<file path="src/rtl/vfifo_mq_ctrl_pkg.sv">
// Shared definitions for the multi-queue FIFO controller.
// Provides the log2 helper used to derive the queue-id and index widths.
package vfifo_mq_ctrl_pkg;

    // Ceiling log2, usable in constant expressions. Returns 0 for n <= 1.
    function automatic int clog2_f(input int n);
        int r;
        int v;
        r = 0;
        v = n - 1;
        while (v > 0) begin
            r++;
            v = v >> 1;
        end
        return r;
    endfunction

endpackage

</file>
<file path="src/rtl/vfifo_q_ptr.sv">
// One queue's read/write pointer pair with wrap bit and derived full/empty flags.
// The index outputs form the low bits of the RAM address inside the queue's partition.
module vfifo_q_ptr #(
    parameter int PW = 6
) (
    input  logic          clk,
    input  logic          rst,
    input  logic          inc_wr,
    input  logic          inc_rd,
    input  logic          clr,
    output logic [PW-1:0] wr_idx,
    output logic [PW-1:0] rd_idx,
    output logic          full,
    output logic          empty
);

    logic [PW:0] wr_ptr;
    logic [PW:0] rd_ptr;

    always_ff @(posedge clk or posedge rst) begin
        if (rst) begin
            wr_ptr <= '0;
            rd_ptr <= '0;
        end else if (clr) begin
            wr_ptr <= '0;
            rd_ptr <= '0;
        end else begin
            if (inc_wr) wr_ptr <= wr_ptr + (PW+1)'(1);
            if (inc_rd) rd_ptr <= rd_ptr + (PW+1)'(1);
        end
    end

    // Same index with opposite wrap bits means the writer is a full lap ahead.
    always_comb begin
        empty  = (wr_ptr == rd_ptr);
        full   = (wr_ptr[PW-1:0] == rd_ptr[PW-1:0]) && (wr_ptr[PW] != rd_ptr[PW]);
        wr_idx = wr_ptr[PW-1:0];
        rd_idx = rd_ptr[PW-1:0];
    end

endmodule

</file>
<file path="src/rtl/vfifo_mq_ctrl.sv">
// Multi-queue FIFO controller: partitions one dual-port RAM into NQ circular queues
// and arbitrates one push and one pop per cycle against per-queue pointers.
module vfifo_mq_ctrl
    import vfifo_mq_ctrl_pkg::*;
#(
    parameter  int DATA_WIDTH = 8,
    parameter  int ADDR_WIDTH = 8,
    parameter  int NQ         = 4,
    localparam int QW         = clog2_f(NQ),
    localparam int PW         = ADDR_WIDTH - QW
) (
    input  logic                  clk,
    input  logic                  rst,
    input  logic                  push,
    input  logic [QW-1:0]         push_q,
    input  logic [DATA_WIDTH-1:0] push_data,
    output logic                  push_ack,
    input  logic                  pop,
    input  logic [QW-1:0]         pop_q,
    output logic                  pop_ack,
    output logic                  pop_valid,
    output logic [DATA_WIDTH-1:0] pop_data,
    input  logic [NQ-1:0]         flush,
    output logic [NQ-1:0]         full,
    output logic [NQ-1:0]         empty,
    output logic [DATA_WIDTH-1:0] ram_d_a,
    output logic [ADDR_WIDTH-1:0] ram_adr_a,
    output logic                  ram_we_a,
    output logic [ADDR_WIDTH-1:0] ram_adr_b,
    input  logic [DATA_WIDTH-1:0] ram_q_b
);

    logic [NQ-1:0] inc_wr;
    logic [NQ-1:0] inc_rd;
    logic [PW-1:0] wr_idx [NQ];
    logic [PW-1:0] rd_idx [NQ];

    for (genvar i = 0; i < NQ; i++) begin : g_q
        assign inc_wr[i] = push_ack && (push_q == QW'(i));
        assign inc_rd[i] = pop_ack && (pop_q == QW'(i));

        vfifo_q_ptr #(
            .PW (PW)
        ) u_ptr (
            .clk    (clk),
            .rst    (rst),
            .inc_wr (inc_wr[i]),
            .inc_rd (inc_rd[i]),
            .clr    (flush[i]),
            .wr_idx (wr_idx[i]),
            .rd_idx (rd_idx[i]),
            .full   (full[i]),
            .empty  (empty[i])
        );
    end

    // Acks look only at pre-edge flags, so a same-cycle push never rescues a pop
    // from an empty queue and the RAM never reads and writes one address together.
    always_comb begin
        push_ack  = push && !full[push_q] && !flush[push_q];
        pop_ack   = pop && !empty[pop_q] && !flush[pop_q];
        ram_we_a  = push_ack;
        ram_d_a   = push_data;
        ram_adr_a = {push_q, wr_idx[push_q]};
        ram_adr_b = {pop_q, rd_idx[pop_q]};
        pop_data  = ram_q_b;
    end

    always_ff @(posedge clk or posedge rst) begin
        if (rst) pop_valid <= 1'b0;
        else     pop_valid <= pop_ack;
    end

endmodule

</file>
<file path="config.mk">
export PLATFORM = asap7
export DESIGN_NAME = vfifo_mq_ctrl
export DESIGN_NICKNAME = d
export VERILOG_FILES = /design/src/rtl/vfifo_mq_ctrl_pkg.sv /design/src/rtl/vfifo_q_ptr.sv /design/src/rtl/vfifo_mq_ctrl.sv
export SDC_FILE = /design/constraint.sdc
export NUM_CORES = 1
export LEC_CHECK = 0
export ABC_AREA = 1
export ABC_CLOCK_PERIOD_IN_PS = 310
export BUFFER_PORTS_ARGS = -buffer_cell BUFx2_ASAP7_75t_R
export CAP_MARGIN = 20
export CORE_AREA = 1 1 12.8 13
export CORNER = BC
export DETAILED_ROUTE_END_ITERATION = 6
export DIE_AREA = 0 0 13.8 14
export PLACE_DENSITY_LB_ADDON = 0.3
export RECOVER_POWER = 50
export SETUP_SLACK_MARGIN = 20.0
export SYNTH_ARGS = -nofsm -noshare
export SYNTH_HDL_FRONTEND = slang
export SYNTH_HIERARCHICAL = 1
export SYNTH_MINIMUM_KEEP_SIZE = 0
export SYNTH_SLANG_ARGS = --single-unit
</file>
<file path="constraint.sdc">
# times in ps, capacitances in fF
create_clock -name clk -period 310 [get_ports clk]
set_input_delay 62 -clock clk [delete_from_list [all_inputs] [get_ports clk]]
set_output_delay 62 -clock clk [all_outputs]
set_load 10 [all_outputs]
</file>
==> impl_metrics.yaml, run 1 <==
clock_tree:
  cts.root.buffer_cell: "BUFx4_ASAP7_75t_R"
  numCtsBuffers: 9
  buffer_levels_on_the_longest_clock_path: 2
  clock_latency_ps: 46
  tritoncts: "built"
  cts.clk_slew.worst_paths_ps: 15
  post_cts_hold_buffer_count: 0
  htreeDepth: 3
  clock-sinks: 57
routing:
  wl_m3_um: 649
  remaining_drc_errors: 0
  detail_route.wl_per_cell_um: 1.81
  m2_length_um: 520
  routed-via-count: 4409
  detail_route.wirelength_um: 1300
  post_drt_via_cell_ratio: 6.13
  detailroute.wirelength.m4_um: 93
  route.antenna.remaining_nets: 0
  drtPass1Iterations: 2
  drt_iter0_drc: 41
floorplan:
  fp.dieW_um: 13.8
  fp-row-count: 44
  floorplan_core_area_sq_um: 140
  floorplan.die_area_sq_um: 193
  num_io_pins: 72
  start_util_pct: 48.9
  vertical_extent_of_the_die_um: 14
yosys:
  synth-simple-area-share_pct: 35.3
  synth.area.top_cells: "DFFASRHQNx1_ASAP7_75t_R, NOR2x1_ASAP7_75t_R, BUFx2_ASAP7_75t_R"
  synth_area_leader_cell: "DFFASRHQNx1_ASAP7_75t_R"
  yosys_warnings: 36
  dominantRegCellSynth: "DFFASRHQNx1_ASAP7_75t_R"
  synth_compound_area_share_pct: 10.9
  synthDominantCellAreaShare_pct: 31.6
  synth.cell_area_sq_um: 68.3
  synth.yosys.seq_area_share_pct: 31.6
  post_synth_fa_ha_maj_area_fraction_pct: 0
  post_synth.cell_area_avg_sq_um: 0.124
  ys_seq_elements: 57
  post_synth_inst_count: 552
  synth_async_sr_flop_share_pct: 100
  library_cell_with_the_highest_instance_count_after_synthesis: "BUFx2_ASAP7_75t_R"
  yosysUniqueCellTypes: 33
  post_synth_xor_area_fraction_pct: 6.57
  synthTopCellsByCount: "BUFx2_ASAP7_75t_R, INVx1_ASAP7_75t_R, NOR2x1_ASAP7_75t_R"
  synth_comb_area_leader: "simple AND/OR/NAND/NOR gates"
power_and_ir_drop:
  power_density_nw_per_um2: 6420
  pwr-share-comb_pct: 20.6
  internal-power_mw: 0.323
  clk_network_pwr_share_pct: 48.6
  ir_worst_vdd_v: 0.00310
  netSwitchingPower_mw: 0.181
  power.share.sequential_pct: 30.9
  switching_share_pct: 35.9
  p_leak_nw: 44.9
final_layout:
  drive_above_1_share_pct: 40.1
  finish.net_count: 654
  areaGrowthSynthToFinish_pct: 14.9
  final.fill_count: 751
  final_cell_area_sq_um: 78.5
  num_antenna_cells: 0
setup_path:
  crit_path_top_delay_cell: "DFFASRHQNx1_ASAP7_75t_R"
  crit_chain: "XOR2x2, NOR2x2, NAND2x2, NOR3x2, NOR2x1, NOR2x1, NOR2x1, NAND3x2, INVx4, BUFx6f"
  critPathArrivalTime_ps: 236
  critical_register_to_register_path_endpoint: "g_q[2].u_ptr/rd_ptr[6]$_DFFE_PP0P_"
  worst_r2r_path_depth: 14
  path_common_cell: "NOR2x1_ASAP7_75t_R"
  crit_type: "register to output pin"
  critical_path_buf_inv_count: 2
  timing.critical_path.max_delay_family: "simple AND/OR/NAND/NOR gates"
  worstPathRequired_ps: 248
  element_type_at_the_critical_path_start: "register"
  regToRegSetupSlack_ps: 22
  cp_max_fo: 2
  worstReg2RegStart: "g_q[1].u_ptr/rd_ptr[1]$_DFFE_PP0P_"
  end_kind: "output pin"
  crit_path_max_incr_delay_ps: 48
global_routing:
  grt_overflow: 0
  wire_length_of_the_first_global_routing_pass_um: 2050
  grt_start_max_net_pins: 15
  grt_use_total_pct: 8.59
  first_global_vias: 4088
sta:
  hold_violations: 0
  worst_slew_pin_slew_ps: 93.5
  fmax_ghz: 3.35
  final_max_tran_viols: 0
  setup-violations-final: 0
  maxSlewHeadroom_pct: 70.8
  fin_worst_hold_slack_ps: 16.6
  min_period_ps: 298
  part_of_the_cycle_the_worst_path_needs_pct: 96.3
  timing.clock.skew_ps: 3.21
  grt_setup_unrepaired: "true"
  timing.setup.tns_ps: 0
placed_design:
  place.gp.congestion: 0.555
  dp.final_hpwl_um: 1030
  portbufs: 39
  placed_standard_cell_area_sq_um: 72.9
min_path:
  min-delay-path-class: "primary input to async pin"
flow_run:
  cap_viol_max_count: 0
status:
  outcome: "complete, no violations"
## state kept, by name (all words and copies together) (netlist names)
| name | flops |
|---|---|
| g_q.u_ptr/wr_ptr | 28 |
| pop_valid | 1 |
| g_q.u_ptr/rd_ptr | 28 |
## routing by layer
| metal | part of all wire, % | GRT usage [%] |
|---|---|---|
| M7 | 0 | 0 |
| M2 | 40 | 19.2 |
| M5 | 2.5 | 2.56 |
| M6 | 0.077 | 0.231 |
| M3 | 50 | 17.7 |
| M4 | 7.2 | 2.22 |
## through the flow
step / cells / power (mW) / worst slack [ps] / utilization, %
after floorplan: 604 / 0.265 / 19.4 / -
final: 719 / 0.504 / 11.6 / 56.1
after detailed placement: 674 / 0.259 / 26.4 / 52.1
after CTS: 712 / 0.506 / 10.8 / 55.2
after global placement: 674 / 0.258 / 28.7 / 52.1
after global routing: 719 / 0.521 / 0.469 / 56.1
## worst max-delay path by stage
stage | cells past startpoint | slack (ps) | end | start
detailed placement | 13 | 26 | g_q[1].u_ptr/wr_ptr[5]$_DFFE_PP0P_ | g_q[2].u_ptr/wr_ptr[1]$_DFFE_PP0P_
floorplan | 10 | 19 | ram_we_a | g_q[0].u_ptr/rd_ptr[0]$_DFFE_PP0P_
CTS | 10 | 11 | ram_we_a | g_q[1].u_ptr/rd_ptr[3]$_DFFE_PP0P_
global route | 10 | 0.5 | ram_we_a | g_q[1].u_ptr/rd_ptr[1]$_DFFE_PP0P_
finish | 10 | 12 | push_ack | g_q[1].u_ptr/rd_ptr[1]$_DFFE_PP0P_
global placement | 13 | 29 | g_q[1].u_ptr/wr_ptr[5]$_DFFE_PP0P_ | g_q[2].u_ptr/wr_ptr[1]$_DFFE_PP0P_
## placed cells by master, fill, tap and decap left out, types with 3 or more instances in the layout
cell	netlist	layout
AND2x2_ASAP7_75t_R	13	13
AND2x4_ASAP7_75t_R	4	4
AND3x1_ASAP7_75t_R	29	29
AND3x2_ASAP7_75t_R	4	4
AO21x1_ASAP7_75t_R	4	4
AO22x1_ASAP7_75t_R	18	18
AOI211x1_ASAP7_75t_R	4	4
AOI21x1_ASAP7_75t_R	6	6
BUFx2_ASAP7_75t_R	73	39
BUFx3_ASAP7_75t_R	4	52
BUFx4_ASAP7_75t_R	0	9
BUFx6f_ASAP7_75t_R	3	3
DFFASRHQNx1_ASAP7_75t_R	57	57
INVx1_ASAP7_75t_R	70	68
INVx2_ASAP7_75t_R	16	17
INVx3_ASAP7_75t_R	2	3
NAND2x1_ASAP7_75t_R	52	46
NAND2x2_ASAP7_75t_R	8	14
NAND3x1_ASAP7_75t_R	4	4
NOR2x1_ASAP7_75t_R	68	61
NOR2x2_ASAP7_75t_R	12	19
NOR3x1_ASAP7_75t_R	12	3
NOR3x2_ASAP7_75t_R	4	13
OA21x2_ASAP7_75t_R	12	12
OAI21x1_ASAP7_75t_R	18	18
OR2x2_ASAP7_75t_R	11	11
OR4x1_ASAP7_75t_R	3	3
OR4x2_ASAP7_75t_R	4	4
TIEHIx1_ASAP7_75t_R	5	57
XNOR2x2_ASAP7_75t_R	8	8
XOR2x2_ASAP7_75t_R	20	20
## logic make-up after synthesis
| group | count (synthesis) |
|---|---|
| buffers and inverters | 170 |
| xor gates and xnor gates | 28 |
| DFF | 57 |
| other | 5 |
| and+or+nand+nor | 230 |
| AOI/OAI and AO/OA | 62 |
## timing repair
item | in CTS | in global routing
setup buffers | 22 | 7
endpoints found under the setup margin | 3 | 21
gates resized for setup | 14 | 9
pin swaps | 14 | 10
## power by group through the flow
| stage | Clock, mW | Sequential (mW) | Combinational, mW |
|---|---|---|---|
| 2_1_floorplan | 0 | 0.162 | 0.103 |
| 3_3_place_gp | 0 | 0.160 | 0.0981 |
| 3_5_place_dp | 0 | 0.160 | 0.0987 |
| 4_1_cts | 0.247 | 0.156 | 0.103 |
| 5_1_grt | 0.257 | 0.156 | 0.108 |
| 6_report | 0.245 | 0.156 | 0.104 |
## layout make-up
class	count	area [sq um]	area share (%)
tie cells	57	2.49	3.18
clock inverters	1	0.0729	0.0929
inverters	90	4.39	5.59
repair buffers	91	7.61	9.69
multi-input cells	320	38.0	48.4
well taps	88	2.57	3.27
clock buffers	15	1.78	2.27
flip-flops and latches	57	21.6	27.5
Note: power is estimated with default switching activity, not from simulation.
==> run 2: changes to the inputs <==
Settings changed: CORE_AREA 1 1 12.8 13 to 1 1 11.9 12.1, DIE_AREA 0 0 13.8 14 to 0 0 12.9 13.1.
==> impl_metrics.yaml, run 2 (same netlist as run 1, synthesis figures left out) <==
sta:
  timing.setup.tns_ps: 0
  fmax_ghz: 3.32
  part_of_the_cycle_the_worst_path_needs_pct: 97.2
  setup-violations-final: 0
  min_period_ps: 301
  timing.clock.skew_ps: 2.59
  grt_setup_unrepaired: "true"
  final_max_tran_viols: 0
  maxSlewHeadroom_pct: 71.8
  hold_violations: 0
  worst_slew_pin_slew_ps: 90.3
clock_tree:
  htreeDepth: 3
  clock-sinks: 57
  cts.root.buffer_cell: "BUFx4_ASAP7_75t_R"
  tritoncts: "built"
  post_cts_hold_buffer_count: 0
  cts.clk_slew.worst_paths_ps: 14
  numCtsBuffers: 9
  clock_latency_ps: 45
  buffer_levels_on_the_longest_clock_path: 2
global_routing:
  grt_overflow: 0
  wire_length_of_the_first_global_routing_pass_um: 1990
  grt_use_total_pct: 9.49
  use_m2_pct: 22.0
  use_m4_pct: 2.16
  grt_start_max_net_pins: 15
  first_global_vias: 4074
  groute.layer.m3.usage_pct: 19.5
  grt_most_used_layer: "M2"
floorplan:
  start_util_pct: 58.3
  num_io_pins: 72
  floorplan_core_area_sq_um: 117
  fp.dieW_um: 12.9
  fp-row-count: 40
  floorplan.die_area_sq_um: 169
  vertical_extent_of_the_die_um: 13.1
power_and_ir_drop:
  power_density_nw_per_um2: 6020
  ir_worst_vdd_v: 0.00297
  p_leak_nw: 44.3
  design_power_total_mw: 0.469
flow_run:
  cap_viol_max_count: 0
routing:
  post_drt_via_cell_ratio: 6.35
  remaining_drc_errors: 0
  detail_route.wirelength_um: 1280
  drt_iter0_drc: 99
  route.antenna.remaining_nets: 0
  drtPass1Iterations: 3
  routed-via-count: 4479
  detail_route.wl_per_cell_um: 1.81
setup_path:
  regToRegSetupSlack_ps: 22
  worstPathRequired_ps: 248
  worst_r2r_path_depth: 14
  cp_max_fo: 2
  critical_register_to_register_path_endpoint: "g_q[0].u_ptr/rd_ptr[4]$_DFFE_PP0P_"
  crit_type: "register to output pin"
  element_type_at_the_critical_path_start: "register"
  worstReg2RegStart: "g_q[0].u_ptr/wr_ptr[3]$_DFFE_PP0P_"
  end_kind: "output pin"
  critPathArrivalTime_ps: 239
final_layout:
  instances_no_fill: 705
  finish.net_count: 651
  reg_top3: "g_q.u_ptr/rd_ptr: 28 flops, g_q.u_ptr/wr_ptr: 28 flops, pop_valid: 1 flops"
  num_antenna_cells: 0
  areaGrowthSynthToFinish_pct: 14.1
  drive_above_1_share_pct: 39.7
  multiInputGateArea_sq_um: 38.3
  postLayoutCoreUtil_pct: 66.5
  most-common-layout-cells: "INVx1_ASAP7_75t_R, NOR2x1_ASAP7_75t_R, DFFASRHQNx1_ASAP7_75t_R, TIEHIx1_ASAP7_75t_R, BUFx3_ASAP7_75t_R"
  final_cell_area_sq_um: 78.0
  area.sequential_sq_um: 21.6
  final.fill_count: 589
  layout_commonest_cell: "INVx1_ASAP7_75t_R"
min_path:
  min-delay-path-class: "primary input to async pin"
placed_design:
  portbufs: 39
  place.gp.congestion: 0.546
  dp.final_hpwl_um: 1010
  place.detailed.instances: 660
  placed_standard_cell_area_sq_um: 72.2
status:
  outcome: "complete, no violations"
==> run 2: changes by cell type in the layout (fill, tap and decap cells not counted), sizes merged <==
| cell | delta |
|---|---|
| BUF | -5 |
| INV | -1 |
==> run 2: critical path, cell delays in order (launching register included) <==
cell,delay (ps)
DFFASRHQNx1_ASAP7_75t_R,48
XOR2x2_ASAP7_75t_R,30
NOR2x2_ASAP7_75t_R,10
NAND2x2_ASAP7_75t_R,16
NOR3x2_ASAP7_75t_R,12
NOR2x1_ASAP7_75t_R,12
NOR2x1_ASAP7_75t_R,11
NOR2x1_ASAP7_75t_R,15
NAND3x2_ASAP7_75t_R,12
INVx4_ASAP7_75t_R,8
BUFx6f_ASAP7_75t_R,16
==> run 2: final cells by class <==
class | instances | area share (%)
sequential | 57 | 27.7
tap | 80 | 2.99
clock buffer | 13 | 1.94
tie | 57 | 3.20
timing repair buffer | 88 | 9.46
multi-input combinational | 320 | 49.1
inverter | 90 | 5.63
==> run 2: timing repair <==
action,CTS,global route
resized for setup,11,14
pin swaps,9,9
setup buffers,23,9
endpoints found under the setup margin,3,26
==> run 2: metrics by stage <==
step	hold slack, ps	worst slack (ps)
final	18.7	8.82
after global routing	16.6	0.543
after CTS	17.5	10.2
after detailed placement	53.2	23.4
after global placement	52.5	26.3
after floorplan	47.9	19.4
==> run 2: routing by layer <==
layer  vias up  wire, um
M5           0        35
M7           -         0
M2        2467       478
M4          55       115
M3         256       649
M1        1701         -
M6           0         0
==> run 2: worst max path at each step <==
stage,startpoint,endpoint,slack (ps),depth (start not counted)
6_report,g_q[0].u_ptr/wr_ptr[3]$_DFFE_PP0P_,ram_we_a,9,10
3_5_place_dp,g_q[0].u_ptr/wr_ptr[3]$_DFFE_PP0P_,g_q[3].u_ptr/wr_ptr[5]$_DFFE_PP0P_,23,14
3_3_place_gp,g_q[0].u_ptr/wr_ptr[3]$_DFFE_PP0P_,g_q[3].u_ptr/wr_ptr[5]$_DFFE_PP0P_,26,14
2_1_floorplan,g_q[0].u_ptr/rd_ptr[0]$_DFFE_PP0P_,ram_we_a,19,10
4_1_cts,g_q[1].u_ptr/rd_ptr[3]$_DFFE_PP0P_,ram_we_a,10,10
5_1_grt,g_q[0].u_ptr/wr_ptr[3]$_DFFE_PP0P_,ram_we_a,0.5,10
==> run 2: report_power, final <==
part           switching (mW)  leakage [nW]  internal [mW]  total (mW)
Sequential            0.00206          5.68          0.154       0.156
Combinational          0.0740          37.4         0.0283       0.102
Clock                  0.0944          1.19          0.116       0.211
Total                   0.170          44.3          0.299       0.469
==> run 3: changes to the inputs <==
Settings changed: ABC_AREA 1 to 0, CORE_AREA 1 1 11.9 12.1 to 1 1 11.6 11.8, DIE_AREA 0 0 12.9 13.1 to 0 0 12.6 12.8.
==> impl_metrics.yaml, run 3 <==
status:
  outcome: "finished with violations"
  violations: "setup timing"
routing:
  detailroute.wirelength.m4_um: 146
  detail_route.wirelength_um: 1290
  drt_iter0_drc: 126
  m2_length_um: 475
  detail_route.wl_per_cell_um: 1.87
  post_drt_via_cell_ratio: 6.84
  drtPass1Iterations: 4
  route.antenna.remaining_nets: 0
  remaining_drc_errors: 0
  wl_m3_um: 634
  routed-via-count: 4708
floorplan:
  floorplan.die_area_sq_um: 161
  fp-row-count: 39
  num_io_pins: 72
  floorplan_core_area_sq_um: 111
  fp.dieW_um: 12.6
  vertical_extent_of_the_die_um: 12.8
  start_util_pct: 58.4
sta:
  hold_violations: 0
  timing.clock.skew_ps: 3.84
  post-route-worst-setup-slack_ps: -2.68
  fin_worst_hold_slack_ps: 17.1
  fmax_ghz: 3.20
  min_period_ps: 313
  setup-violations-final: 3
  worst_slew_pin_slew_ps: 91.2
  part_of_the_cycle_the_worst_path_needs_pct: 101
  final_max_tran_viols: 0
  grt_setup_unrepaired: "true"
  maxSlewHeadroom_pct: 71.5
final_layout:
  reg_top3: "g_q.u_ptr/rd_ptr: 28 flops, g_q.u_ptr/wr_ptr: 28 flops, pop_valid: 1 flops"
  final.fill_count: 587
  num_antenna_cells: 0
  finish.net_count: 633
  areaGrowthSynthToFinish_pct: 13.3
  drive_above_1_share_pct: 39.2
  most-common-layout-cells: "INVx1_ASAP7_75t_R, BUFx3_ASAP7_75t_R, DFFASRHQNx1_ASAP7_75t_R, TIEHIx1_ASAP7_75t_R, BUFx2_ASAP7_75t_R"
  layout_commonest_cell: "INVx1_ASAP7_75t_R"
  instances_no_fill: 688
yosys:
  synth.yosys.seq_area_share_pct: 33.4
  synth_area_leader_cell: "DFFASRHQNx1_ASAP7_75t_R"
  library_cell_with_the_highest_instance_count_after_synthesis: "INVx1_ASAP7_75t_R"
  dominantRegCellSynth: "DFFASRHQNx1_ASAP7_75t_R"
  yosys_warnings: 36
  synth_async_sr_flop_share_pct: 100
  synth.cell_area_sq_um: 64.8
  post_synth_inst_count: 528
  synthTopCellsByCount: "INVx1_ASAP7_75t_R, BUFx2_ASAP7_75t_R, DFFASRHQNx1_ASAP7_75t_R"
  synth_comb_area_leader: "simple AND/OR/NAND/NOR gates"
  post_synth_xor_area_fraction_pct: 9.00
  synth-simple-area-share_pct: 25.4
  synth_compound_area_share_pct: 14.5
  post_synth_fa_ha_maj_area_fraction_pct: 0
  synth.area.top_cells: "DFFASRHQNx1_ASAP7_75t_R, BUFx2_ASAP7_75t_R, INVx1_ASAP7_75t_R"
  ys_seq_elements: 57
  post_synth.cell_area_avg_sq_um: 0.123
  yosysUniqueCellTypes: 34
  synthDominantCellAreaShare_pct: 33.4
setup_path:
  crit_type: "register to output pin"
  timing.critical_path.max_delay_family: "compound AO/OA/AOI/OAI gates"
  crit_chain: "BUFx3, AOI22x1, AND4x1, AND3x4, NOR2x2, OA31x2, OA211x2, BUFx6f"
  element_type_at_the_critical_path_start: "register"
  worstPathRequired_ps: 248
  critPathArrivalTime_ps: 251
  cp_max_fo: 2
  crit_path_top_delay_cell: "DFFASRHQNx1_ASAP7_75t_R"
  critical_path_buf_inv_count: 2
  end_kind: "output pin"
  crit_path_max_incr_delay_ps: 48
clock_tree:
  buffer_levels_on_the_longest_clock_path: 2
  cts.root.buffer_cell: "BUFx2_ASAP7_75t_R"
  clock-sinks: 57
  clock_latency_ps: 46
  tritoncts: "built"
  htreeDepth: 3
  numCtsBuffers: 9
  cts.clk_slew.worst_paths_ps: 21
placed_design:
  portbufs: 39
  dp.final_hpwl_um: 953
  place.gp.congestion: 0.572
  place.detailed.instances: 623
global_routing:
  grt_overflow: 0
  first_global_vias: 4209
  grt_use_total_pct: 10.1
  grt_start_max_net_pins: 21
  wire_length_of_the_first_global_routing_pass_um: 2090
min_path:
  min-delay-path-class: "primary input to async pin"
flow_run:
  cap_viol_max_count: 0
power_and_ir_drop:
  design_power_total_mw: 0.493
  ir_worst_vdd_v: 0.00332
  power_density_nw_per_um2: 6720
  p_leak_nw: 46.3
run 3: changes by cell type in the layout (fill, tap and decap cells not counted), sizes merged, moves of 15 or more:
cell / before / now
XNOR2: 8 / 28
NAND2: 60 / 36
OR3: 0 / 23
OA211: 0 / 33
NOR2: 80 / 20
NOR3: 16 / 1
run 3: cell type report:
| class | instances | area [sq um] | share of cell area, % |
|---|---|---|---|
| repair buffers | 99 | 8.28 | 11.3 |
| inverters | 100 | 4.55 | 6.20 |
| multi-input cells | 281 | 32.3 | 44.0 |
| flip-flops and latches | 57 | 21.6 | 29.4 |
| well taps | 78 | 2.27 | 3.10 |
| clock buffers | 16 | 1.90 | 2.58 |
| tie cells | 57 | 2.49 | 3.40 |
run 3: path summary, 6_finish.rpt:
| path | startpoint | end | cells after the start | slack, ps |
|---|---|---|---|---|
| max | g_q[1].u_ptr/wr_ptr[4]$_DFFE_PP0P_ | ram_we_a | 8 | -3 |
| max reg2reg | g_q[0].u_ptr/wr_ptr[4]$_DFFE_PP0P_ | g_q[0].u_ptr/wr_ptr[6]$_DFFE_PP0P_ | 11 | 28 |
| min | rst | pop_valid$_DFF_PP0_ | 2 | 17 |
| min in group clk | pop | pop_valid$_DFF_PP0_ | 2 | 31 |
| min reg2reg | g_q[1].u_ptr/rd_ptr[6]$_DFFE_PP0P_ | g_q[1].u_ptr/rd_ptr[6]$_DFFE_PP0P_ | 2 | 58 |
| max in group asynchronous | rst | g_q[1].u_ptr/rd_ptr[3]$_DFFE_PP0P_ | 2 | 247 |
run 3: timing repair:
action                                 CTS  global route
hold buffers                             0             0
endpoints found under the hold margin    0             0
pin swaps                                2             2
setup buffers                           46             3
gates resized for setup                 13             6
setup endpoints to repair                3             3
run 3: worst register-to-register path: stages, from the launching register on:
cell and delay [ps]:
DFFASRHQNx1_ASAP7_75t_R 46, INVx1_ASAP7_75t_R 17, AO22x2_ASAP7_75t_R 22, AOI221x1_ASAP7_75t_R 15, AND3x4_ASAP7_75t_R 25, BUFx3_ASAP7_75t_R 13
OR5x1_ASAP7_75t_R 35, INVx2_ASAP7_75t_R 10, INVx1_ASAP7_75t_R 15, OR4x2_ASAP7_75t_R 35, XOR2x2_ASAP7_75t_R 26, AND2x4_ASAP7_75t_R 13
run 3: per-layer routing:
layer / GRT usage (%) / vias to the layer above
M1: - / 1742
M2: 23.7 / 2567
M3: 19.9 / 339
M4: 2.72 / 54
M5: 2.93 / 6
M6: 0.115 / 0
M7: 0 / -
run 3: logic make-up after synthesis:
kind of cell,Yosys count
buffers and inverters,185
and+or+nand+nor,169
AOI/OAI and AO/OA,76
DFF,57
xor gates and xnor gates,36
other,5
run 3: where the power goes:
part | switching (mW) | internal, mW | total [mW] | leakage [nW]
sequential | 0.00110 | 0.151 | 0.152 | 5.67
combinational | 0.0676 | 0.0300 | 0.0976 | 39.1
clock | 0.100 | 0.143 | 0.243 | 1.50
total | 0.169 | 0.324 | 0.493 | 46.3
run 3: through the flow:
stage	area, sq um	setup WS, ps	setup TNS [ps]	util, %
final	73.4	-2.68	-6.08	66.2
after global routing	73.4	-11.5	-33.6	66.2
after CTS	72.9	-3.00	-8.56	65.8
after detailed placement	66.7	24.8	0	60.2
after global placement	66.7	27.5	0	60.2
after floorplan	67.5	17.2	0	-
